This run uses the ASAP7 PDK with modified .lib files. The gates' delay, capacitance and power values were changed, so the results differ from those of the original ASAP7. The other PDK files (.lef, .gds, wire RC) are unchanged.

## src/rtl/uart_mon_pkg.sv

```systemverilog
// Shared types, default constants and helpers for the UART test monitor.
package uart_mon_pkg;

   typedef enum logic [2:0] {IDLE, START, DATA, PARITY, STOP} state_e;

   localparam int unsigned CLK_DIV    = 108;
   localparam int unsigned OVERSAMPLE = 4;
   localparam logic [7:0]  HALT_CHAR  = 8'hFF;

   // Never returns less than 1 so counters and pointers keep a real width.
   function automatic int unsigned clog2(input int unsigned n);
      int unsigned r;
      r = 1;
      while ((32'd1 << r) < n) r = r + 1;
      return r;
   endfunction

endpackage

```

## src/rtl/uart_mon_fifo.sv

```systemverilog
// First-word-fall-through receive FIFO with a registered head word.
module uart_mon_fifo
   import uart_mon_pkg::*;
#(
   parameter int unsigned DEPTH = 16,
   parameter int unsigned WIDTH = 8
) (
   input  logic             clk,
   input  logic             resetn,
   input  logic             push,
   input  logic [WIDTH-1:0] wdata,
   input  logic             pop,
   output logic [WIDTH-1:0] rdata,
   output logic             empty,
   output logic             full
);

   localparam int unsigned AW = clog2(DEPTH);

   logic [WIDTH-1:0] mem_q [DEPTH];
   logic [AW:0]      wptr_q, rptr_q, count;
   logic [WIDTH-1:0] rdata_q;
   logic [AW-1:0]    rnext;
   logic             pop_eff, push_eff;

   assign count    = wptr_q - rptr_q;
   assign empty    = (count == '0);
   assign full     = (count == (AW+1)'(DEPTH));
   assign pop_eff  = pop && !empty;
   assign push_eff = push && (!full || pop_eff);
   assign rnext    = rptr_q[AW-1:0] + AW'(1);
   assign rdata    = rdata_q;

   // NOTE: storage has no reset; the pointers alone decide which entries are live.
   always_ff @(posedge clk) begin
      if (push_eff) mem_q[wptr_q[AW-1:0]] <= wdata;
   end

   // NOTE: sequential state uses <= so every flop sees the pre-edge values.
   always_ff @(posedge clk or negedge resetn) begin
      if (!resetn) begin
         wptr_q  <= '0;
         rptr_q  <= '0;
         rdata_q <= '0;
      end else begin
         if (push_eff) wptr_q <= wptr_q + 1'b1;
         if (pop_eff)  rptr_q <= rptr_q + 1'b1;
         // The head register follows the entry that will be at the head after this edge.
         if (push_eff && (empty || (pop_eff && count == (AW+1)'(1))))
            rdata_q <= wdata;
         else if (pop_eff && count > (AW+1)'(1))
            rdata_q <= mem_q[rnext];
      end
   end

endmodule

```

## src/rtl/uart_test_monitor.sv

```systemverilog
// Oversampling UART receiver with receive FIFO, halt-character detector and watchdog.
// Define UART_MON_PARITY_EN to require an even-parity bit between data and stop.
module uart_test_monitor #(
   parameter int unsigned CLK_DIV        = uart_mon_pkg::CLK_DIV,
   parameter int unsigned OVERSAMPLE     = uart_mon_pkg::OVERSAMPLE,
   parameter int unsigned DATA_BITS      = 8,
   parameter int unsigned DEPTH          = 16,
   parameter int unsigned HALT_CHAR      = uart_mon_pkg::HALT_CHAR,
   parameter int unsigned TIMEOUT_CYCLES = 250000000
) (
   input  logic                 clk,
   input  logic                 resetn,
   input  logic                 rx,
   input  logic                 rd_en,
   output logic [DATA_BITS-1:0] rd_data,
   output logic                 rd_valid,
   output logic                 halt,
   output logic                 timeout,
   output logic                 frame_err,
   output logic                 overflow,
   output logic [15:0]          byte_cnt
);

   import uart_mon_pkg::*;

   localparam int unsigned CW = clog2(CLK_DIV);
   localparam int unsigned TW = clog2(OVERSAMPLE);
   localparam int unsigned BW = clog2(DATA_BITS);

   localparam logic [CW-1:0]        DIV_LAST  = CW'(CLK_DIV - 1);
   localparam logic [TW-1:0]        TICK_MID  = TW'(OVERSAMPLE / 2 - 1);
   localparam logic [TW-1:0]        TICK_LAST = TW'(OVERSAMPLE - 1);
   localparam logic [BW-1:0]        BIT_LAST  = BW'(DATA_BITS - 1);
   localparam logic [DATA_BITS-1:0] HALT_V    = DATA_BITS'(HALT_CHAR);

   logic                 rx_meta_q, rx_s_q;
   logic [CW-1:0]        div_q;
   logic                 tick;
   state_e               state_q;
   logic [TW-1:0]        tcnt_q;
   logic [BW-1:0]        bcnt_q;
   logic [DATA_BITS-1:0] shift_q;
   logic                 halt_q, timeout_q, frame_err_q, overflow_q;
   logic [15:0]          byte_cnt_q;
   logic [31:0]          wd_q;
`ifdef UART_MON_PARITY_EN
   logic                 par_err_q;
`endif

   logic stop_sample, frame_ok, is_halt, push, halt_set, wd_expire;
   logic fifo_empty, fifo_full;

   assign tick        = (div_q == DIV_LAST);
   assign stop_sample = tick && (state_q == STOP) && (tcnt_q == TICK_LAST);
`ifdef UART_MON_PARITY_EN
   assign frame_ok    = stop_sample && rx_s_q && !par_err_q;
`else
   assign frame_ok    = stop_sample && rx_s_q;
`endif
   assign is_halt     = (shift_q == HALT_V);
   assign push        = frame_ok && !is_halt;
   assign halt_set    = frame_ok && is_halt;
   assign wd_expire   = (TIMEOUT_CYCLES != 0) && (wd_q + 32'd1 == TIMEOUT_CYCLES);

   // rx is asynchronous to clk; two flops before anything looks at it.
   always_ff @(posedge clk or negedge resetn) begin
      if (!resetn) begin
         rx_meta_q <= 1'b1;
         rx_s_q    <= 1'b1;
         div_q     <= '0;
      end else begin
         rx_meta_q <= rx;
         rx_s_q    <= rx_meta_q;
         div_q     <= tick ? '0 : div_q + 1'b1;
      end
   end

   always_ff @(posedge clk or negedge resetn) begin
      if (!resetn) begin
         state_q     <= IDLE;
         tcnt_q      <= '0;
         bcnt_q      <= '0;
         shift_q     <= '0;
         halt_q      <= 1'b0;
         frame_err_q <= 1'b0;
         overflow_q  <= 1'b0;
         byte_cnt_q  <= '0;
`ifdef UART_MON_PARITY_EN
         par_err_q   <= 1'b0;
`endif
      end else begin
         if (frame_ok && byte_cnt_q != 16'hFFFF) byte_cnt_q <= byte_cnt_q + 16'd1;
         if (halt_set) halt_q <= 1'b1;
         if (push && fifo_full && !rd_en) overflow_q <= 1'b1;
         if (tick) begin
            unique case (state_q)
               IDLE: begin
                  if (!rx_s_q) begin
                     state_q <= START;
                     tcnt_q  <= '0;
                  end
               end
               START: begin
                  if (tcnt_q == TICK_MID) begin
                     tcnt_q <= '0;
                     bcnt_q <= '0;
                     state_q <= rx_s_q ? IDLE : DATA;
                  end else begin
                     tcnt_q <= tcnt_q + 1'b1;
                  end
               end
               DATA: begin
                  if (tcnt_q == TICK_LAST) begin
                     tcnt_q          <= '0;
                     shift_q[bcnt_q] <= rx_s_q;
                     if (bcnt_q == BIT_LAST) begin
`ifdef UART_MON_PARITY_EN
                        state_q <= PARITY;
`else
                        state_q <= STOP;
`endif
                     end else begin
                        bcnt_q <= bcnt_q + 1'b1;
                     end
                  end else begin
                     tcnt_q <= tcnt_q + 1'b1;
                  end
               end
               PARITY: begin
`ifdef UART_MON_PARITY_EN
                  if (tcnt_q == TICK_LAST) begin
                     tcnt_q    <= '0;
                     par_err_q <= (^shift_q) ^ rx_s_q;
                     state_q   <= STOP;
                  end else begin
                     tcnt_q <= tcnt_q + 1'b1;
                  end
`else
                  state_q <= IDLE;
`endif
               end
               STOP: begin
                  if (tcnt_q == TICK_LAST) begin
                     tcnt_q  <= '0;
                     state_q <= IDLE;
`ifdef UART_MON_PARITY_EN
                     if (!rx_s_q || par_err_q) frame_err_q <= 1'b1;
`else
                     if (!rx_s_q) frame_err_q <= 1'b1;
`endif
                  end else begin
                     tcnt_q <= tcnt_q + 1'b1;
                  end
               end
               default: state_q <= IDLE;
            endcase
         end
      end
   end

   // Watchdog freezes once halt or timeout is set; halt wins a same-cycle tie.
   always_ff @(posedge clk or negedge resetn) begin
      if (!resetn) begin
         wd_q      <= '0;
         timeout_q <= 1'b0;
      end else if (!halt_q && !timeout_q && TIMEOUT_CYCLES != 0) begin
         wd_q <= wd_q + 32'd1;
         if (wd_expire && !halt_set) timeout_q <= 1'b1;
      end
   end

   uart_mon_fifo #(
      .DEPTH (DEPTH),
      .WIDTH (DATA_BITS)
   ) u_fifo (
      .clk    (clk),
      .resetn (resetn),
      .push   (push),
      .wdata  (shift_q),
      .pop    (rd_en),
      .rdata  (rd_data),
      .empty  (fifo_empty),
      .full   (fifo_full)
   );

   assign rd_valid  = !fifo_empty;
   assign halt      = halt_q;
   assign timeout   = timeout_q;
   assign frame_err = frame_err_q;
   assign overflow  = overflow_q;
   assign byte_cnt  = byte_cnt_q;

endmodule
```

## config.mk

```make
export PLATFORM = asap7
export DESIGN_NAME = uart_test_monitor
export DESIGN_NICKNAME = d
export VERILOG_FILES = /design/src/rtl/uart_mon_pkg.sv /design/src/rtl/uart_mon_fifo.sv /design/src/rtl/uart_test_monitor.sv
export SDC_FILE = /design/constraint.sdc
export NUM_CORES = 1
export LEC_CHECK = 0
export BUFFER_PORTS_ARGS = -buffer_cell BUFx2_ASAP7_75t_R
export CELL_PAD_IN_SITES_DETAIL_PLACEMENT = 0
export CELL_PAD_IN_SITES_GLOBAL_PLACEMENT = 1
export CORE_MARGIN = 1.5
export CORE_UTILIZATION = 45
export CORNER = TC
export CTS_CLUSTER_DIAMETER = 8
export CTS_CLUSTER_SIZE = 40
export DETAILED_ROUTE_END_ITERATION = 6
export MAX_ROUTING_LAYER = M5
export PLACE_DENSITY_LB_ADDON = 0.1
export SLEW_MARGIN = 10
export SYNTH_ARGS = -nofsm -noshare
export SYNTH_HDL_FRONTEND = slang
export SYNTH_SLANG_ARGS = --single-unit
export TC_NLDM_LIB_FILES = /design/modified/asap7sc7p5t_AO_RVT_TT_nldm_211120.lib /design/modified/asap7sc7p5t_INVBUF_RVT_TT_nldm_220122.lib /design/modified/asap7sc7p5t_OA_RVT_TT_nldm_211120.lib /design/modified/asap7sc7p5t_SIMPLE_RVT_TT_nldm_211120.lib /design/modified/asap7sc7p5t_SEQ_RVT_TT_nldm_220123.lib
```

## constraint.sdc

```tcl
# times in ps, capacitances in fF
create_clock -name clk -period 640 [get_ports clk]
set_input_delay 32 -clock clk [delete_from_list [all_inputs] [get_ports clk]]
set_output_delay 32 -clock clk [all_outputs]
set_load 0.5 [all_outputs]
```

## asap7_excerpts/config.mk

```make
# From asap7/config.mk (excerpt)
# A value set with ?= is a default, which the design's own settings replace.
export DONT_USE_CELLS          = *x1p*_ASAP7* *xp*_ASAP7*
export DONT_USE_CELLS          += SDF* ICG*
export IO_PLACER_H             ?= M4
export IO_PLACER_V             ?= M5
export PLACE_DENSITY ?= 0.60
export MIN_ROUTING_LAYER       ?= M2
export MIN_CLK_ROUTING_LAYER   ?= M4
export MAX_ROUTING_LAYER       ?= M7
```

## asap7_excerpts/tech.lef

```lef
# From asap7/lef/asap7_tech_1x_201209.lef (excerpt)
LAYER M1
  TYPE ROUTING ;
  DIRECTION VERTICAL ;
  PITCH 0.036 ;
  WIDTH 0.018 ;
END M1
LAYER M2
  TYPE ROUTING ;
  DIRECTION HORIZONTAL ;
  WIDTH 0.018 ;
  PITCH 0.045 0.036 ;
END M2
LAYER M3
  TYPE ROUTING ;
  DIRECTION VERTICAL ;
  PITCH 0.036 ;
  WIDTH 0.018 ;
END M3
LAYER M4
  TYPE ROUTING ;
  DIRECTION HORIZONTAL ;
  PITCH 0.048 ;
  WIDTH 0.024 ;
END M4
LAYER M5
  TYPE ROUTING ;
  DIRECTION VERTICAL ;
  PITCH 0.048 ;
  WIDTH 0.024 ;
END M5
LAYER M6
  TYPE ROUTING ;
  DIRECTION HORIZONTAL ;
  PITCH 0.064 ;
  WIDTH 0.032 ;
END M6
LAYER M7
  TYPE ROUTING ;
  DIRECTION VERTICAL ;
  PITCH 0.064 ;
  WIDTH 0.032 ;
  TYPE ROUTING ;
  DIRECTION VERTICAL ;
END M7
# From asap7/lef/asap7sc7p5t_28_R_1x_220121a.lef (excerpt)
SITE asap7sc7p5t
  CLASS CORE ;
  SIZE 0.054 BY 0.270 ;
END asap7sc7p5t
```

## asap7_excerpts/setRC.tcl

```tcl
# From asap7/setRC.tcl (excerpt)
# kohm/um and fF/um, for estimates until the routed wires are extracted.
set_layer_rc -layer M2 -resistance 4.62311E-02 -capacitance 1.84542E-01
set_layer_rc -layer M3 -resistance 3.63251E-02 -capacitance 1.53955E-01
set_layer_rc -layer M4 -resistance 2.03083E-02 -capacitance 1.89434E-01
set_layer_rc -layer M5 -resistance 1.93005E-02 -capacitance 1.71593E-01
set_layer_rc -layer M6 -resistance 1.18619E-02 -capacitance 1.76146E-01
set_layer_rc -layer M7 -resistance 1.25311E-02 -capacitance 1.47030E-01
set_wire_rc -signal -resistance 3.23151E-02 -capacitance 1.73323E-01
set_wire_rc -clock -resistance 5.13971E-02 -capacitance 1.44549E-01
```

## asap7_excerpts/modified/cells.lib

```liberty
/* modified .lib (not the original values) */
/* Excerpt of the modified library that the flow read. Cells: for some kinds of gate, the type with
   the most instances after synthesis. It also covers part of the worst setup path after synthesis.
   Delay tables are given for some arcs of that path, cut to the rows and columns near its slews and
   loads. Where several tables fit an arc's edges, the slowest sets its delay; tables that set no
   delay on this path are left out. The other tables are samples, cut to their first index points.
   All files have the units and conditions of the first. Other cells, attributes and tables are
   omitted. */
/* /design/modified/asap7sc7p5t_AO_RVT_TT_nldm_211120.lib (modified) */
library (asap7sc7p5t_AO_RVT_TT_nldm_211120) {
  delay_model : table_lookup;
  capacitive_load_unit (1,ff);
  leakage_power_unit : "1pW";
  time_unit : "1ps";
  voltage_unit : "1V";
  nom_voltage : 0.7;
  lu_table_template (delay_template_7x7_x1) {
    variable_1 : input_net_transition;
    variable_2 : total_output_net_capacitance;
  }
  power_lut_template (power_template_7x7_x1) {
    variable_1 : input_transition_time;
    variable_2 : total_output_net_capacitance;
  }
  cell (AOI21x1_ASAP7_75t_R) {
    area : 0.11664;
    leakage_power () {
      value : 205.674;
    }
    pin (Y) {
      direction : output;
      function : "(!A1 * !B) + (!A2 * !B)";
      timing () {
        related_pin : "A2";
        timing_sense : negative_unate;
        timing_type : combinational;
        cell_rise (delay_template_7x7_x1) {
          index_1 ("10, 20, 40");
          index_2 ("0.36, 0.72");
          values ( \
            "12.9604, 14.7634", \
            "15.8358, 17.9277", \
            "19.9064, 22.449" \
          );
        }
      }
      internal_power () {
        related_pin : "B";
        when : "(!A1 * !A2)";
        rise_power (power_template_7x7_x1) {
          index_1 ("5, 10");
          index_2 ("0.36, 0.72, 1.44");
          values ( \
            "0.157267, 0.159714, 0.1627", \
            "0.153705, 0.156749, 0.159502" \
          );
        }
      }
    }
    pin (A1) {
      direction : input;
      capacitance : 1.13477;
      rise_capacitance : 1.12081;
      fall_capacitance : 1.13477;
    }
    pin (A2) {
      direction : input;
      capacitance : 0.982555;
      rise_capacitance : 0.982555;
      fall_capacitance : 0.981714;
    }
    pin (B) {
      direction : input;
      capacitance : 1.15706;
      rise_capacitance : 1.15706;
      fall_capacitance : 1.15505;
    }
  }
}
/* /design/modified/asap7sc7p5t_INVBUF_RVT_TT_nldm_220122.lib (modified) */
library (asap7sc7p5t_INVBUF_RVT_TT_nldm_211120) {
  lu_table_template (delay_template_7x7_x1) {
    variable_1 : input_net_transition;
    variable_2 : total_output_net_capacitance;
  }
  cell (BUFx2_ASAP7_75t_R) {
    area : 0.0729;
    leakage_power () {
      value : 170.532;
    }
    pin (Y) {
      direction : output;
      function : "A";
      timing () {
        related_pin : "A";
        timing_sense : positive_unate;
        timing_type : combinational;
        cell_fall (delay_template_7x7_x1) {
          index_1 ("10, 20, 40");
          index_2 ("1.44, 2.88, 5.76, 11.52, 23.04");
          values ( \
            "23.7821, 27.4051, 33.616, 45.0368, 67.3028", \
            "28.1245, 31.6465, 37.7783, 49.3195, 71.5746", \
            "35.7201, 39.4375, 45.6727, 57.1396, 79.2956" \
          );
        }
      }
    }
    pin (A) {
      direction : input;
      capacitance : 0.491537;
      rise_capacitance : 0.491537;
      fall_capacitance : 0.491492;
    }
  }
  cell (INVx1_ASAP7_75t_R) {
    area : 0.04374;
    leakage_power () {
      value : 55.2515;
    }
    pin (Y) {
      direction : output;
      function : "!A";
      timing () {
        related_pin : "A";
        timing_sense : negative_unate;
        timing_type : combinational;
        cell_rise (delay_template_7x7_x1) {
          index_1 ("20, 40, 80");
          index_2 ("0.72, 1.44, 2.88");
          values ( \
            "23.1864, 30.5372, 42.3292", \
            "31.3798, 41.3972, 56.4722", \
            "42.1676, 56.2466, 77.4814" \
          );
        }
      }
    }
    pin (A) {
      direction : input;
      capacitance : 0.750113;
      rise_capacitance : 0.750113;
      fall_capacitance : 0.749773;
    }
  }
}
/* /design/modified/asap7sc7p5t_OA_RVT_TT_nldm_211120.lib (modified) */
library (asap7sc7p5t_OA_RVT_TT_nldm_211120) {
  lu_table_template (delay_template_7x7_x1) {
    variable_1 : input_net_transition;
    variable_2 : total_output_net_capacitance;
  }
  power_lut_template (power_template_7x7_x1) {
    variable_1 : input_transition_time;
    variable_2 : total_output_net_capacitance;
  }
  cell (OA21x2_ASAP7_75t_R) {
    area : 0.10206;
    leakage_power () {
      value : 193.826;
    }
    pin (Y) {
      direction : output;
      function : "(A1 * B) + (A2 * B)";
      internal_power () {
        related_pin : "B";
        when : "(!A1 * A2)";
        rise_power (power_template_7x7_x1) {
          index_1 ("5, 10");
          index_2 ("1.44, 2.88");
          values ( \
            "0.109844, 0.115153", \
            "0.107503, 0.112651" \
          );
        }
      }
    }
    pin (A1) {
      direction : input;
      capacitance : 0.504762;
      rise_capacitance : 0.497902;
      fall_capacitance : 0.504762;
    }
    pin (A2) {
      direction : input;
      capacitance : 0.532251;
      rise_capacitance : 0.531371;
      fall_capacitance : 0.532251;
    }
    pin (B) {
      direction : input;
      capacitance : 0.521115;
      rise_capacitance : 0.521115;
      fall_capacitance : 0.514251;
    }
  }
  cell (OA31x2_ASAP7_75t_R) {
    area : 0.2187;
    pin (Y) {
      direction : output;
      function : "(A1 * B1) + (A2 * B1) + (A3 * B1)";
      timing () {
        related_pin : "A2";
        timing_sense : positive_unate;
        timing_type : combinational;
        cell_fall (delay_template_7x7_x1) {
          index_1 ("40, 80, 160");
          index_2 ("2.88, 5.76, 11.52");
          values ( \
            "37.2065, 43.401, 54.0909", \
            "43.8381, 50.2164, 61.1592", \
            "52.6262, 59.3084, 70.5033" \
          );
        }
      }
    }
    pin (A1) {
      direction : input;
      capacitance : 0.802398;
      rise_capacitance : 0.787662;
      fall_capacitance : 0.802398;
    }
    pin (A2) {
      direction : input;
      capacitance : 0.806548;
      rise_capacitance : 0.793289;
      fall_capacitance : 0.806548;
    }
    pin (A3) {
      direction : input;
      capacitance : 0.967912;
      rise_capacitance : 0.967912;
      fall_capacitance : 0.966575;
    }
    pin (B1) {
      direction : input;
      capacitance : 0.456638;
      rise_capacitance : 0.456638;
      fall_capacitance : 0.449585;
    }
  }
}
/* /design/modified/asap7sc7p5t_SIMPLE_RVT_TT_nldm_211120.lib (modified) */
library (asap7sc7p5t_SIMPLE_RVT_TT_nldm_211120) {
  lu_table_template (delay_template_7x7_x1) {
    variable_1 : input_net_transition;
    variable_2 : total_output_net_capacitance;
  }
  cell (AND2x2_ASAP7_75t_R) {
    area : 0.08748;
    leakage_power () {
      value : 190.228;
    }
    pin (Y) {
      direction : output;
      function : "(A * B)";
    }
    pin (A) {
      direction : input;
      capacitance : 0.555825;
      rise_capacitance : 0.555825;
      fall_capacitance : 0.540618;
    }
    pin (B) {
      direction : input;
      capacitance : 0.60527;
      rise_capacitance : 0.604929;
      fall_capacitance : 0.60527;
    }
  }
  cell (AND3x1_ASAP7_75t_R) {
    area : 0.08748;
    pin (Y) {
      direction : output;
      function : "(A * B * C)";
      timing () {
        related_pin : "A";
        timing_sense : positive_unate;
        timing_type : combinational;
        cell_fall (delay_template_7x7_x1) {
          index_1 ("10, 20, 40, 80");
          index_2 ("0.72, 1.44");
          values ( \
            "26.267, 30.7238", \
            "31.838, 36.3335", \
            "39.5422, 44.2425", \
            "50.0176, 55.035" \
          );
        }
      }
    }
    pin (A) {
      direction : input;
      capacitance : 0.678218;
      rise_capacitance : 0.677467;
      fall_capacitance : 0.678218;
    }
    pin (B) {
      direction : input;
      capacitance : 0.635967;
      rise_capacitance : 0.635967;
      fall_capacitance : 0.622266;
    }
    pin (C) {
      direction : input;
      capacitance : 0.635133;
      rise_capacitance : 0.635133;
      fall_capacitance : 0.620169;
    }
  }
  cell (FAx1_ASAP7_75t_R) {
    area : 0.20412;
    pin (CON) {
      direction : output;
      function : "(!A * !B) + (!A * !CI) + (!B * !CI)";
      timing () {
        related_pin : "CI";
        timing_sense : negative_unate;
        timing_type : combinational;
        when : "(!A * B)";
        cell_rise (delay_template_7x7_x1) {
          index_1 ("20, 40, 80");
          index_2 ("1.44, 2.88");
          values ( \
            "36.8082, 51.3051", \
            "45.1916, 59.6953", \
            "59.2583, 76.4842" \
          );
        }
      }
    }
    pin (SN) {
      direction : output;
      function : "(A * B * !CI) + (A * !B * CI) + (!A * B * CI) + (!A * !B * !CI)";
    }
    pin (A) {
      direction : input;
      capacitance : 1.93658;
      rise_capacitance : 1.93269;
      fall_capacitance : 1.93658;
    }
    pin (B) {
      direction : input;
      capacitance : 2.11651;
      rise_capacitance : 2.11561;
      fall_capacitance : 2.11651;
    }
    pin (CI) {
      direction : input;
      capacitance : 1.58413;
      rise_capacitance : 1.58184;
      fall_capacitance : 1.58413;
    }
  }
  cell (MAJx2_ASAP7_75t_R) {
    area : 0.13122;
    leakage_power () {
      value : 275.297;
    }
    pin (Y) {
      direction : output;
      function : "(A * B) + (A * C) + (B * C)";
    }
    pin (A) {
      direction : input;
      capacitance : 0.633475;
      rise_capacitance : 0.633089;
      fall_capacitance : 0.633475;
    }
    pin (B) {
      direction : input;
      capacitance : 1.19537;
      rise_capacitance : 1.1859;
      fall_capacitance : 1.19537;
    }
    pin (C) {
      direction : input;
      capacitance : 1.01655;
      rise_capacitance : 1.01655;
      fall_capacitance : 1.01567;
    }
  }
  cell (NAND2x1_ASAP7_75t_R) {
    area : 0.08748;
    leakage_power () {
      value : 145.064;
    }
    pin (Y) {
      direction : output;
      function : "(!A) + (!B)";
      timing () {
        related_pin : "B";
        timing_sense : negative_unate;
        timing_type : combinational;
        cell_fall (delay_template_7x7_x1) {
          index_1 ("10, 20, 40, 80");
          index_2 ("0.72, 1.44, 2.88");
          values ( \
            "10.8312, 13.6651, 19.1713", \
            "13.587, 17.4347, 23.6018", \
            "17.1619, 22.4759, 30.8122", \
            "21.2549, 28.4459, 39.9271" \
          );
        }
      }
    }
    pin (A) {
      direction : input;
      capacitance : 0.802048;
      rise_capacitance : 0.802048;
      fall_capacitance : 0.772717;
    }
    pin (B) {
      direction : input;
      capacitance : 0.802168;
      rise_capacitance : 0.800963;
      fall_capacitance : 0.802168;
    }
  }
  cell (NOR2x1_ASAP7_75t_R) {
    area : 0.08748;
    leakage_power () {
      value : 81.2422;
    }
    pin (Y) {
      direction : output;
      function : "(!A * !B)";
      timing () {
        related_pin : "A";
        timing_sense : negative_unate;
        timing_type : combinational;
        cell_rise (delay_template_7x7_x1) {
          index_1 ("5, 10");
          index_2 ("0.72, 1.44");
          values ( \
            "14.3391, 18.6737", \
            "16.6621, 21.031" \
          );
        }
      }
    }
    pin (A) {
      direction : input;
      capacitance : 0.961306;
      rise_capacitance : 0.925193;
      fall_capacitance : 0.961306;
    }
    pin (B) {
      direction : input;
      capacitance : 0.976493;
      rise_capacitance : 0.976493;
      fall_capacitance : 0.974122;
    }
  }
  cell (OR3x1_ASAP7_75t_R) {
    area : 0.08748;
    leakage_power () {
      value : 190.658;
    }
    pin (Y) {
      direction : output;
      function : "(A) + (B) + (C)";
      timing () {
        related_pin : "C";
        timing_sense : positive_unate;
        timing_type : combinational;
        cell_fall (delay_template_7x7_x1) {
          index_1 ("5, 10, 20, 40");
          index_2 ("0.72, 1.44, 2.88, 5.76");
          values ( \
            "43.8981, 49.511, 58.8394, 74.9989", \
            "45.6462, 51.2932, 60.635, 76.7471", \
            "48.9251, 54.5643, 63.8674, 80.0322", \
            "54.7151, 60.4098, 69.7774, 85.8966" \
          );
        }
      }
    }
    pin (A) {
      direction : input;
      capacitance : 0.68615;
      rise_capacitance : 0.68615;
      fall_capacitance : 0.683718;
    }
    pin (B) {
      direction : input;
      capacitance : 0.641552;
      rise_capacitance : 0.628422;
      fall_capacitance : 0.641552;
    }
    pin (C) {
      direction : input;
      capacitance : 0.641884;
      rise_capacitance : 0.627529;
      fall_capacitance : 0.641884;
    }
  }
  cell (TIEHIx1_ASAP7_75t_R) {
    area : 0.04374;
    leakage_power () {
      value : 1.33279;
    }
    pin (H) {
      direction : output;
      function : "1";
    }
  }
  cell (XNOR2x2_ASAP7_75t_R) {
    area : 0.16038;
    leakage_power () {
      value : 260.191;
    }
    pin (Y) {
      direction : output;
      function : "(A * B) + (!A * !B)";
      timing () {
        related_pin : "B";
        timing_sense : negative_unate;
        timing_type : combinational;
        when : "!A";
        cell_fall (delay_template_7x7_x1) {
          index_1 ("10, 20");
          index_2 ("1.44, 2.88, 5.76");
          values ( \
            "39.5305, 43.5493, 50.15", \
            "42.4444, 46.4901, 53.0821" \
          );
        }
      }
    }
    pin (A) {
      direction : input;
      capacitance : 0.962928;
      rise_capacitance : 0.958709;
      fall_capacitance : 0.962928;
    }
    pin (B) {
      direction : input;
      capacitance : 0.930945;
      rise_capacitance : 0.930945;
      fall_capacitance : 0.827412;
    }
  }
}
/* /design/modified/asap7sc7p5t_SEQ_RVT_TT_nldm_220123.lib (modified) */
library (asap7sc7p5t_SEQ_RVT_TT_nldm_220123) {
  lu_table_template (delay_template_7x7) {
    variable_1 : input_net_transition;
    variable_2 : total_output_net_capacitance;
  }
  power_lut_template (passive_power_template_7x1) {
    variable_1 : input_transition_time;
  }
  cell (DFFASRHQNx1_ASAP7_75t_R) {
    area : 0.37908;
    pin (QN) {
      direction : output;
      function : "IQN";
      timing () {
        related_pin : "CLK";
        timing_sense : non_unate;
        timing_type : rising_edge;
        cell_fall (delay_template_7x7) {
          index_1 ("5, 10, 20");
          index_2 ("0.72, 1.44, 2.88");
          values ( \
            "61.2101, 68.0156, 78.6428", \
            "63.2125, 70.0337, 80.6661", \
            "67.1407, 73.9638, 84.5983" \
          );
        }
      }
    }
    pin (CLK) {
      direction : input;
      capacitance : 0.430496;
      rise_capacitance : 0.430496;
      fall_capacitance : 0.428819;
    }
    pin (D) {
      direction : input;
      capacitance : 0.522361;
      rise_capacitance : 0.522361;
      fall_capacitance : 0.519642;
    }
    pin (RESETN) {
      direction : input;
      capacitance : 0.688005;
      rise_capacitance : 0.688005;
      fall_capacitance : 0.685711;
    }
    pin (SETN) {
      direction : input;
      capacitance : 1.00389;
      rise_capacitance : 1.00183;
      fall_capacitance : 1.00389;
    }
    ff (IQN,IQNN) {
      clear : "!SETN";
      clocked_on : "CLK";
      next_state : "!D";
      preset : "!RESETN";
    }
  }
  cell (DFFHQNx1_ASAP7_75t_R) {
    area : 0.2916;
    leakage_power () {
      value : 333.119;
    }
    pin (QN) {
      direction : output;
      function : "IQN";
    }
    pin (CLK) {
      direction : input;
      capacitance : 0.441504;
      rise_capacitance : 0.441254;
      fall_capacitance : 0.441504;
      internal_power () {
        when : "(!D * !QN)";
        fall_power (passive_power_template_7x1) {
          index_1 ("5, 10, 20");
          values ( \
            "0.304134, 0.302315, 0.299188" \
          );
        }
      }
    }
    pin (D) {
      direction : input;
      capacitance : 0.519704;
      rise_capacitance : 0.519704;
      fall_capacitance : 0.516807;
    }
    ff (IQN,IQNN) {
      clocked_on : "CLK";
      next_state : "!D";
    }
  }
}
```

Results with the modified .lib:
# Word-level counts from Yosys, hierarchy flattened
# Memory sizes are Yosys's and may differ from the RTL's.
# Cells that the tools add are included.
[word_totals] n_memories=1 ramBits=128 regBits=95 output_inout_bits=29 wordCells=108 in_bits=4
[memory_table] memory="u_fifo.mem_q" words=16 word_bits=8 read_ports=1 rd_ports_with_merged_regs=0 wr=1 line="uart_mon_fifo.sv:20" rtl="logic [WIDTH-1:0] mem_q [DEPTH];"
[op_classes] eq_ne=18 n_reduce_logical=37 n_bitwise=1 n_addsub=9 order_cmp=3 muxes=23
[op_table] operator="$add 32x1->32 const B" count=1
[op_table] operator="$eq 32x28->1 const B" count=1
[op_table] operator="$mux 3" count=8
[op_table] operator="$add 16x1->16 const B" count=1
[op_table] operator="$logic_and 1x1->1" count=16
[op_table] operator="$mux 8" count=2
[op_table] operator="$ne 16x16->1 const B" count=1
[op_table] operator="$pmux 3 s4" count=1
[op_table] operator="$add 5x1->5 const B" count=2
[op_table] operator="$ne 2x2->1 const B" count=5
[op_table] operator="$bwmux 8" count=1
[op_table] operator="$eq 8x8->1 const B" count=1
[op_table] operator="$mux 2" count=4
[op_table] operator="$add 7x1->7 const B" count=1
[op_table] operator="$eq 7x7->1 const B" count=1
[op_table] operator="$logic_not 1->1" count=7
[op_table] operator="$mux 7" count=1
[op_table] operator="$eq 3x3->1 const B" count=2
[op_table] operator="$pmux 2 s3" count=1
[op_table] operator="$pmux 3 s2" count=1
[op_table] operator="$reduce_and 3->1" count=2
[op_table] operator="$reduce_and 6->1" count=1
[op_table] operator="$eq 5x1->1 const B" count=1
[op_table] operator="$eq 5x5->1 const B" count=1
[op_table] operator="other kinds (24)" count=28

# Depth between registers and ports, before layout
[logic_depth] depth_word=8 ltp_mapped=15 ltp_nobuf=10

# By module
# Synthesis repeated with hierarchy kept, for this count alone.
[unflattened] hier_cells=1287 hier_area_um2=170.222
[by_module_without_submodules] module="uart_mon_fifo" seq_area_each_um2=44.148 instances=1 cells_per_inst=880 area_each_um2=109.846
[by_module_without_submodules] module="uart_test_monitor" seq_area_each_um2=29.189 instances=1 cells_per_inst=407 area_each_um2=60.376

# Worst setup path after synthesis
# Ideal clock, no wire load.
[synth_path] path_kind="register to register" start="reg u_fifo.rptr_q[0]" end="mem u_fifo.mem_q[12][5]" setup_slack_ps=-41.9 period_less_slack_ps=681.9 arrival_ps=657.5 path_stages_with_launch=16 setup_time_ps=24.5 n_path_buf=5 path_cell_list="DFFASRHQNx1 BUFx2 INVx1 BUFx2 BUFx2 NAND2x1 FAx1 XNOR2x2 XNOR2x2 OR3x1 OR3x1 OA31x2 BUFx3 AND3x1 BUFx2 AOI21x1"
[synth_between] elab_chain_cells=8 word_cells_on_any_way=10 classes_between="1 x add/sub; 1 x eq/ne; 2 x mux; 6 x reduce/logical"
[synth_rtl] item="from (decl)" line="uart_mon_fifo.sv:21" rtl="logic [AW:0] wptr_q, rptr_q, count;"
[synth_rtl] item="from (signal assigned)" line="uart_mon_fifo.sv:47" rtl="if (pop_eff) rptr_q <= rptr_q + 1'b1;"
[synth_rtl] item="$sub 5x5->5 (*)" line="uart_mon_fifo.sv:26" rtl="assign count = wptr_q - rptr_q;"
[synth_rtl] item="$logic_not 5->1" line="uart_mon_fifo.sv:27" rtl="assign empty = (count == '0);"
[synth_rtl] item="$logic_not 1->1" line="uart_mon_fifo.sv:29" rtl="assign pop_eff = pop && !empty;"
[synth_rtl] item="$logic_and 1x1->1" line="uart_mon_fifo.sv:29"
[synth_rtl] item="$logic_or 1x1->1 (*)" line="uart_mon_fifo.sv:30" rtl="assign push_eff = push && (!full || pop_eff);"
[synth_rtl] item="$logic_and 1x1->1 (*)" line="uart_mon_fifo.sv:30"
[synth_rtl] item="$mux 1 (*)" line="uart_mon_fifo.sv:36" rtl="if (push_eff) mem_q[wptr_q[AW-1:0]] <= wdata;"
[synth_rtl] item="$mux 1 (not written as such) (*)" line="uart_mon_fifo.sv:36"
[synth_rtl] item="to (decl)" line="uart_mon_fifo.sv:20"
# Every way passes the cells marked *; elsewhere a longest branch is shown, timed or not.

# Final worst setup path
[layout_path] start="reg u_fifo.rptr_q[0]" end="reg u_fifo.rdata_q[1], in the netlist u_fifo.rdata[1]"
[layout_between] elab_chain_cells=8 word_cells_on_any_way=19 classes_between="2 x add/sub; 1 x order compare; 2 x eq/ne; 2 x mux; 11 x reduce/logical; 1 x memory"
[layout_rtl] item="parallel branches: the longest is 8 deep, another holds $mem_v2 16x8"
[layout_rtl] item="to (signal assigned)" line="uart_mon_fifo.sv:50" rtl="rdata_q <= wdata;"
[layout_rtl] item="to (signal assigned)" line="uart_mon_fifo.sv:52" rtl="rdata_q <= mem_q[rnext];"
[layout_rtl] item="to (decl)" line="uart_mon_fifo.sv:22" rtl="logic [WIDTH-1:0] rdata_q;"
# Several ways; the timed one is not identified. The select of a mux whose other input is x is not followed.
# A chain may end at the register's enable or synchronous reset.

# Cells and area after synthesis, for the excerpt's cell types
[synth_cell_usage] lib_cell="OA21x2" count=167 area_um2=17.044
[synth_cell_usage] lib_cell="DFFHQNx1" count=128 area_um2=37.325
[synth_cell_usage] lib_cell="AOI21x1" count=124 area_um2=14.463
[synth_cell_usage] lib_cell="DFFASRHQNx1" count=95 area_um2=36.013
[synth_cell_usage] lib_cell="INVx1" count=83 area_um2=3.630
[synth_cell_usage] lib_cell="BUFx2" count=79 area_um2=5.759
[synth_cell_usage] lib_cell="OR3x1" count=52 area_um2=4.549
[synth_cell_usage] lib_cell="NAND2x1" count=48 area_um2=4.199
[synth_cell_usage] lib_cell="AND2x2" count=37 area_um2=3.237
[synth_cell_usage] lib_cell="XNOR2x2" count=34 area_um2=5.453
[synth_cell_usage] lib_cell="NOR2x1" count=33 area_um2=2.887
[synth_cell_usage] lib_cell="AND3x1" count=29 area_um2=2.537
[synth_cell_usage] lib_cell="OA31x2" count=3 area_um2=0.656
[synth_cell_usage] lib_cell="MAJx2" count=2 area_um2=0.262
[synth_cell_usage] lib_cell="FAx1" count=1 area_um2=0.204
[synth_cell_usage] lib_cell="TIEHIx1" count=1 area_um2=0.044
[synth_cell_usage] lib_cell="other types (27)" count=238 area_um2=28.285
[synth_cell_usage] lib_cell="total" count=1154 area_um2=166.547

# Cell delays on the worst setup path before layout
# Ideal clock, no wire load.
[synth_path_start] path_kind="register to register" launch_clock_arrival_ps=0.0
[synth_arcs] lib_cell="DFFASRHQNx1" arc="CLK->QN" edges="rise->fall" in_slew_ps=0.0 output_load_fF=0.49 arc_delay_ps=57.1
[synth_arcs] lib_cell="BUFx2" arc="A->Y" edges="fall->fall" in_slew_ps=22.4 output_load_fF=4.63 arc_delay_ps=36.3
[synth_arcs] lib_cell="INVx1" arc="A->Y" edges="fall->rise" in_slew_ps=23.8 output_load_fF=0.85 arc_delay_ps=26.2
[synth_arcs] lib_cell="BUFx2" arc="A->Y" edges="rise->rise" in_slew_ps=29.0 output_load_fF=5.62 arc_delay_ps=39.8
[synth_arcs] lib_cell="BUFx2" arc="A->Y" edges="rise->rise" in_slew_ps=33.7 output_load_fF=6.09 arc_delay_ps=42.5
[synth_arcs] lib_cell="NAND2x1" arc="B->Y" edges="rise->fall" in_slew_ps=36.2 output_load_fF=1.58 arc_delay_ps=22.3
[synth_arcs] lib_cell="FAx1" arc="CI->CON" edges="fall->rise" in_slew_ps=26.2 output_load_fF=1.95 arc_delay_ps=44.5
[synth_arcs] lib_cell="XNOR2x2" arc="B->Y" edges="rise->rise" in_slew_ps=89.1 output_load_fF=0.93 arc_delay_ps=45.5
[synth_arcs] lib_cell="XNOR2x2" arc="B->Y" edges="rise->fall" in_slew_ps=14.0 output_load_fF=0.64 arc_delay_ps=38.5
[synth_arcs] lib_cell="OR3x1" arc="C->Y" edges="fall->fall" in_slew_ps=10.7 output_load_fF=1.83 arc_delay_ps=54.0
[synth_arcs] lib_cell="OR3x1" arc="C->Y" edges="fall->fall" in_slew_ps=31.4 output_load_fF=4.02 arc_delay_ps=73.6
[synth_arcs] lib_cell="OA31x2" arc="A2->Y" edges="fall->fall" in_slew_ps=52.9 output_load_fF=6.44 arc_delay_ps=46.9
[synth_arcs] lib_cell="BUFx3" arc="A->Y" edges="fall->fall" in_slew_ps=31.1 output_load_fF=6.79 arc_delay_ps=38.6
[synth_arcs] lib_cell="AND3x1" arc="A->Y" edges="fall->fall" in_slew_ps=23.8 output_load_fF=0.49 arc_delay_ps=31.9
[synth_arcs] lib_cell="BUFx2" arc="A->Y" edges="fall->fall" in_slew_ps=14.5 output_load_fF=7.85 arc_delay_ps=39.6
[synth_arcs] lib_cell="AOI21x1" arc="A2->Y" edges="fall->rise" in_slew_ps=36.0 output_load_fF=0.52 arc_delay_ps=20.2
[synth_capture] arrival_ps=657.5 required_ps=615.5 setup_slack_ps=-41.9

Results with the modified .lib:
==> impl_metrics.prom <==
# TYPE chip_impl_metric gauge
chip_impl_info{name="synth_top_cell_by_area",value="DFFHQNx1_ASAP7_75t_R"} 1
chip_impl_info{name="worst_min_delay_path_class",value="in -> async"} 1
chip_impl_info{name="result_of_the_run",value="finished, final reports clean"} 1
chip_impl_metric{name="post_drt_wl_per_cell",unit="um"} 2.58
chip_impl_metric{name="place_area",unit="um2"} 175
chip_impl_metric{name="cts_max_path_buffers",unit=""} 3
chip_impl_metric{name="power_density",unit="nW/um2"} 2290
chip_impl_metric{name="place.detailed.hpwl",unit="um"} 2470
chip_impl_metric{name="io-pin-count",unit=""} 33
chip_impl_metric{name="first_global_vias",unit=""} 9849
chip_impl_metric{name="finalWorstPathRequiredPeriod",unit="ps"} 625
chip_impl_metric{name="synth_cell_types",unit=""} 43
chip_impl_metric{name="timing_max_transition_violations_final",unit=""} 0
chip_impl_metric{name="routed_via_density",unit=""} 7.97
chip_impl_metric{name="final_core_utilization",unit="%"} 49.8
chip_impl_metric{name="dr_wl_m4",unit="um"} 276
chip_impl_info{name="worstPathCellList",value="INVx2 -> NAND2x1 -> FAx1 -> XNOR2x2 -> XNOR2x2 -> OR3x1 -> OR3x2 -> BUFx6f -> OR4x1 -> NOR2x1 -> AO221x1"} 1
chip_impl_metric{name="drc_errors",unit=""} 0
chip_impl_metric{name="detailroute.via_count",unit=""} 11300
chip_impl_metric{name="reg2reg_depth",unit=""} 11
chip_impl_info{name="worst_setup_path_start_kind",value="flop"} 1
chip_impl_info{name="timing.critical_path.to",value="u_fifo.rdata[1]"} 1
chip_impl_metric{name="layout_worst_path_cycle_share",unit="%"} 97.6
chip_impl_metric{name="yosysTopAreaCellShare",unit="%"} 22.4
chip_impl_metric{name="routed_wl",unit="um"} 3680
chip_impl_metric{name="ant_nets",unit=""} 0
chip_impl_metric{name="insertion_delay",unit="ps"} 114
chip_impl_metric{name="drive_above_1_share",unit="%"} 34.6
chip_impl_metric{name="crit_path_max_fanout",unit=""} 8
chip_impl_metric{name="design.core.area",unit="um2"} 363
chip_impl_metric{name="route.m3.wl",unit="um"} 1710
chip_impl_metric{name="gr_usage_total",unit="%"} 11.3
chip_impl_info{name="synth.area.top_cells",value="DFFHQNx1_ASAP7_75t_R 22%, DFFASRHQNx1_ASAP7_75t_R 22%, OA21x2_ASAP7_75t_R 10%"} 1
chip_impl_metric{name="timing_worst_slew_pin_value",unit="ps"} 223
chip_impl_metric{name="grt_start_max_net_pins",unit=""} 61
chip_impl_metric{name="ys_seq_elements",unit=""} 223
chip_impl_metric{name="crit_path_max_incr_delay",unit="ps"} 80
chip_impl_info{name="worst_r2r_startpoint",value="u_fifo.rptr_q[0]"} 1
chip_impl_metric{name="floorplan.die_area",unit="um2"} 495
chip_impl_metric{name="routedLengthm2",unit="um"} 1640
chip_impl_metric{name="maxSlewHeadroom",unit="%"} 30.4
chip_impl_metric{name="cap_violations",unit=""} 0
chip_impl_info{name="tritoncts",value="built"} 1
chip_impl_info{name="critPathKind",value="reg -> reg"} 1
chip_impl_info{name="worstReg2RegEnd",value="u_fifo.rdata[1]"} 1
chip_impl_info{name="highest_layer",value="M5"} 1
chip_impl_metric{name="fp.dieW",unit="um"} 22.2
chip_impl_metric{name="placement_rows",unit=""} 70
chip_impl_metric{name="io_buffer_count",unit=""} 32
chip_impl_metric{name="die-height",unit="um"} 22.2
chip_impl_metric{name="required",unit="ps"} 728
chip_impl_metric{name="layout.filler_cells",unit=""} 1859
chip_impl_metric{name="fin_area",unit="um2"} 181
chip_impl_info{name="timing.critical_path.slowest_stage_cell",value="DFFASRHQNx1_ASAP7_75t_R"} 1
chip_impl_metric{name="p_leak",unit="nW"} 237
chip_impl_info{name="synth_top_flop_cell",value="DFFHQNx1_ASAP7_75t_R"} 1
chip_impl_metric{name="antenna_cells",unit=""} 0
chip_impl_metric{name="finalClockSkew",unit="ps"} 10.4
chip_impl_metric{name="hold_viol",unit=""} 0
chip_impl_metric{name="overflow",unit=""} 0
chip_impl_metric{name="post_synth_inst_count",unit=""} 1154
chip_impl_metric{name="ys_seq_area_share",unit="%"} 44.0
chip_impl_info{name="startpoint",value="u_fifo.rptr_q[0]"} 1
chip_impl_metric{name="synth.cell_area",unit="um2"} 167
chip_impl_metric{name="detail_route.iter0.violations",unit=""} 259
chip_impl_metric{name="synth-warning-count",unit=""} 1
chip_impl_metric{name="gp_routability_congestion",unit=""} 0.645
chip_impl_metric{name="clk_pin_slew_worst_paths",unit="ps"} 24
chip_impl_metric{name="syn_to_final_growth",unit="%"} 8.63
chip_impl_info{name="cts.root.buffer_cell",value="BUFx4_ASAP7_75t_R"} 1
chip_impl_metric{name="number_of_buffers_created_by_cts",unit=""} 19
chip_impl_metric{name="synth.avg_cell_area",unit="um2"} 0.144
chip_impl_metric{name="fmax",unit="MHz"} 1600
chip_impl_metric{name="synth-async-reset-ratio",unit="%"} 42.6
chip_impl_metric{name="reg2reg_setup_slack",unit="ps"} 15
chip_impl_info{name="cpMostUsedCell",value="XNOR2x2_ASAP7_75t_R"} 1
chip_impl_metric{name="detail_route.first_pass.iterations",unit=""} 4
chip_impl_metric{name="grt_pass1_wl",unit="um"} 5610
chip_impl_metric{name="vdd_drop_max",unit="mV"} 1.05
chip_impl_metric{name="setup-violations-final",unit=""} 0
chip_impl_metric{name="critical_path_arrival",unit="ps"} 713
chip_impl_metric{name="initial_utilization",unit="%"} 45.8
chip_impl_metric{name="finalNetCount",unit=""} 1276
chip_impl_metric{name="ctsHtreeMaxLevel",unit=""} 1
chip_impl_info{name="end_kind",value="flop"} 1
chip_impl_metric{name="clock_sinks",unit=""} 223
==> critical path, delay by kind of cell, from the launching register on <==
kind / cells / cell delay (ps)
compound gates: 1 / 55
xor+xnor: 2 / 83
fa+ha+maj: 1 / 50
buf+inv: 2 / 61
flops: 1 / 80
simple gates: 5 / 269
==> layout make-up <==
class                      count  area (um2)  share of cell area [%]
clock buffer                  23        3.59                    1.98
timing repair buffer          85        7.07                    3.91
tap                          140        4.08                    2.26
sequential                   223        73.3                    40.5
clock inverter                10        1.60                   0.886
tie                           95        4.16                    2.30
inverter                      83        3.66                    2.02
multi-input combinational    764        83.4                    46.1
==> registers in the layout (all words and copies together) (netlist names) <==
signal and flops:
overflow 1, div_q 7, wd_q 32, tcnt_q 2
state_q 3, u_fifo.rdata 8, rx_meta_q 1, frame_err 1
shift_q 8, u_fifo.rptr_q 5, u_fifo.mem_q 128, rx_s_q 1
byte_cnt 16, bcnt_q 3, timeout 1, u_fifo.wptr_q 5
halt 1
==> where the power goes <==
part           leakage [nW]  total, mW  internal (mW)  switching [mW]
sequential             60.2      0.179          0.179        0.000155
clock                  7.60      0.227         0.0696           0.158
combinational           170    0.00863       0.000724         0.00774
total                   237      0.415          0.249           0.166
==> cell usage in the layout, fill, tap and decap left out, types with 5 or more instances in the layout <==
cell	count
AND2x2_ASAP7_75t_R	37
AND3x1_ASAP7_75t_R	29
AND4x1_ASAP7_75t_R	12
AO21x1_ASAP7_75t_R	37
AO221x1_ASAP7_75t_R	8
AO22x1_ASAP7_75t_R	9
AO32x1_ASAP7_75t_R	13
AOI211x1_ASAP7_75t_R	5
AOI21x1_ASAP7_75t_R	124
BUFx2_ASAP7_75t_R	42
BUFx3_ASAP7_75t_R	40
BUFx8_ASAP7_75t_R	17
DFFASRHQNx1_ASAP7_75t_R	95
DFFHQNx1_ASAP7_75t_R	128
INVx1_ASAP7_75t_R	81
NAND2x1_ASAP7_75t_R	48
NOR2x1_ASAP7_75t_R	33
OA211x2_ASAP7_75t_R	21
OA21x2_ASAP7_75t_R	167
OA222x2_ASAP7_75t_R	9
OA22x2_ASAP7_75t_R	8
OAI21x1_ASAP7_75t_R	20
OR2x2_ASAP7_75t_R	17
OR3x1_ASAP7_75t_R	51
OR4x1_ASAP7_75t_R	31
OR5x1_ASAP7_75t_R	9
TIEHIx1_ASAP7_75t_R	95
XNOR2x2_ASAP7_75t_R	34
XOR2x2_ASAP7_75t_R	18
==> synthesized netlist by cell type (18+ instances only) <==
library cell             instances
AND2x2_ASAP7_75t_R              37
NOR2x1_ASAP7_75t_R              33
AOI21x1_ASAP7_75t_R            124
NAND2x1_ASAP7_75t_R             48
OR4x1_ASAP7_75t_R               31
OA211x2_ASAP7_75t_R             21
DFFASRHQNx1_ASAP7_75t_R         95
BUFx2_ASAP7_75t_R               79
OR3x1_ASAP7_75t_R               52
AND3x1_ASAP7_75t_R              29
AO21x1_ASAP7_75t_R              37
INVx1_ASAP7_75t_R               83
OAI21x1_ASAP7_75t_R             20
XOR2x2_ASAP7_75t_R              18
DFFHQNx1_ASAP7_75t_R           128
OA21x2_ASAP7_75t_R             167
XNOR2x2_ASAP7_75t_R             34
==> repair_timing <==
item	CTS	global route
hold buffers	10	0
endpoints found under the setup margin	0	1
setup buffers	0	4
resized for setup	0	0
hold endpoints to repair	40	0
==> cells by family (layout without fill, tap and decap cells) <==
kind of cell | after synthesis | in the layout | share of synthesized area [%]
and+or+nand+nor | 280 | 280 | 15.7
buffers and inverters | 166 | 201 | 5.86
DFF | 223 | 223 | 44.0
AOI/OAI and AO/OA | 427 | 427 | 28.9
adders and majority gates | 3 | 3 | 0.280
other | 1 | 95 | 0.0263
xor gates and xnor gates | 54 | 54 | 5.22
==> through the flow <==
step | hold WS (ps) | total power, mW | TNS (ps) | setup WS [ps] | std cells
final | 11.8 | 0.415 | 0 | 15.1 | 1423
after CTS | 11.9 | 0.418 | 0 | 8.58 | 1419
after floorplan | 0.799 | 0.190 | -127 | -3.02 | 1248
after global routing | 9.47 | 0.432 | -0.611 | -0.611 | 1423
after detailed placement | 38.6 | 0.194 | 0 | 22.9 | 1376
after global placement | 38.6 | 0.194 | 0 | 28.3 | 1376
==> how the worst min path moves through the flow <==
stage	slack (ps)	end	depth (start not counted)
floorplan	0.8	rx_meta_q	0
global route	9	rx_meta_q	6
finish	12	frame_err	5
CTS	12	rx_meta_q	6
global placement	39	rx_meta_q	1
detailed placement	39	rx_meta_q	1
==> layer usage <==
metal  vias up  GRT usage (%)
M7           -              -
M6           0              -
M5           0           1.30
M4          56           1.66
M3         482           16.5
M2        6609           22.7
M1        4194              -
(Power assumes the default switching activity.)
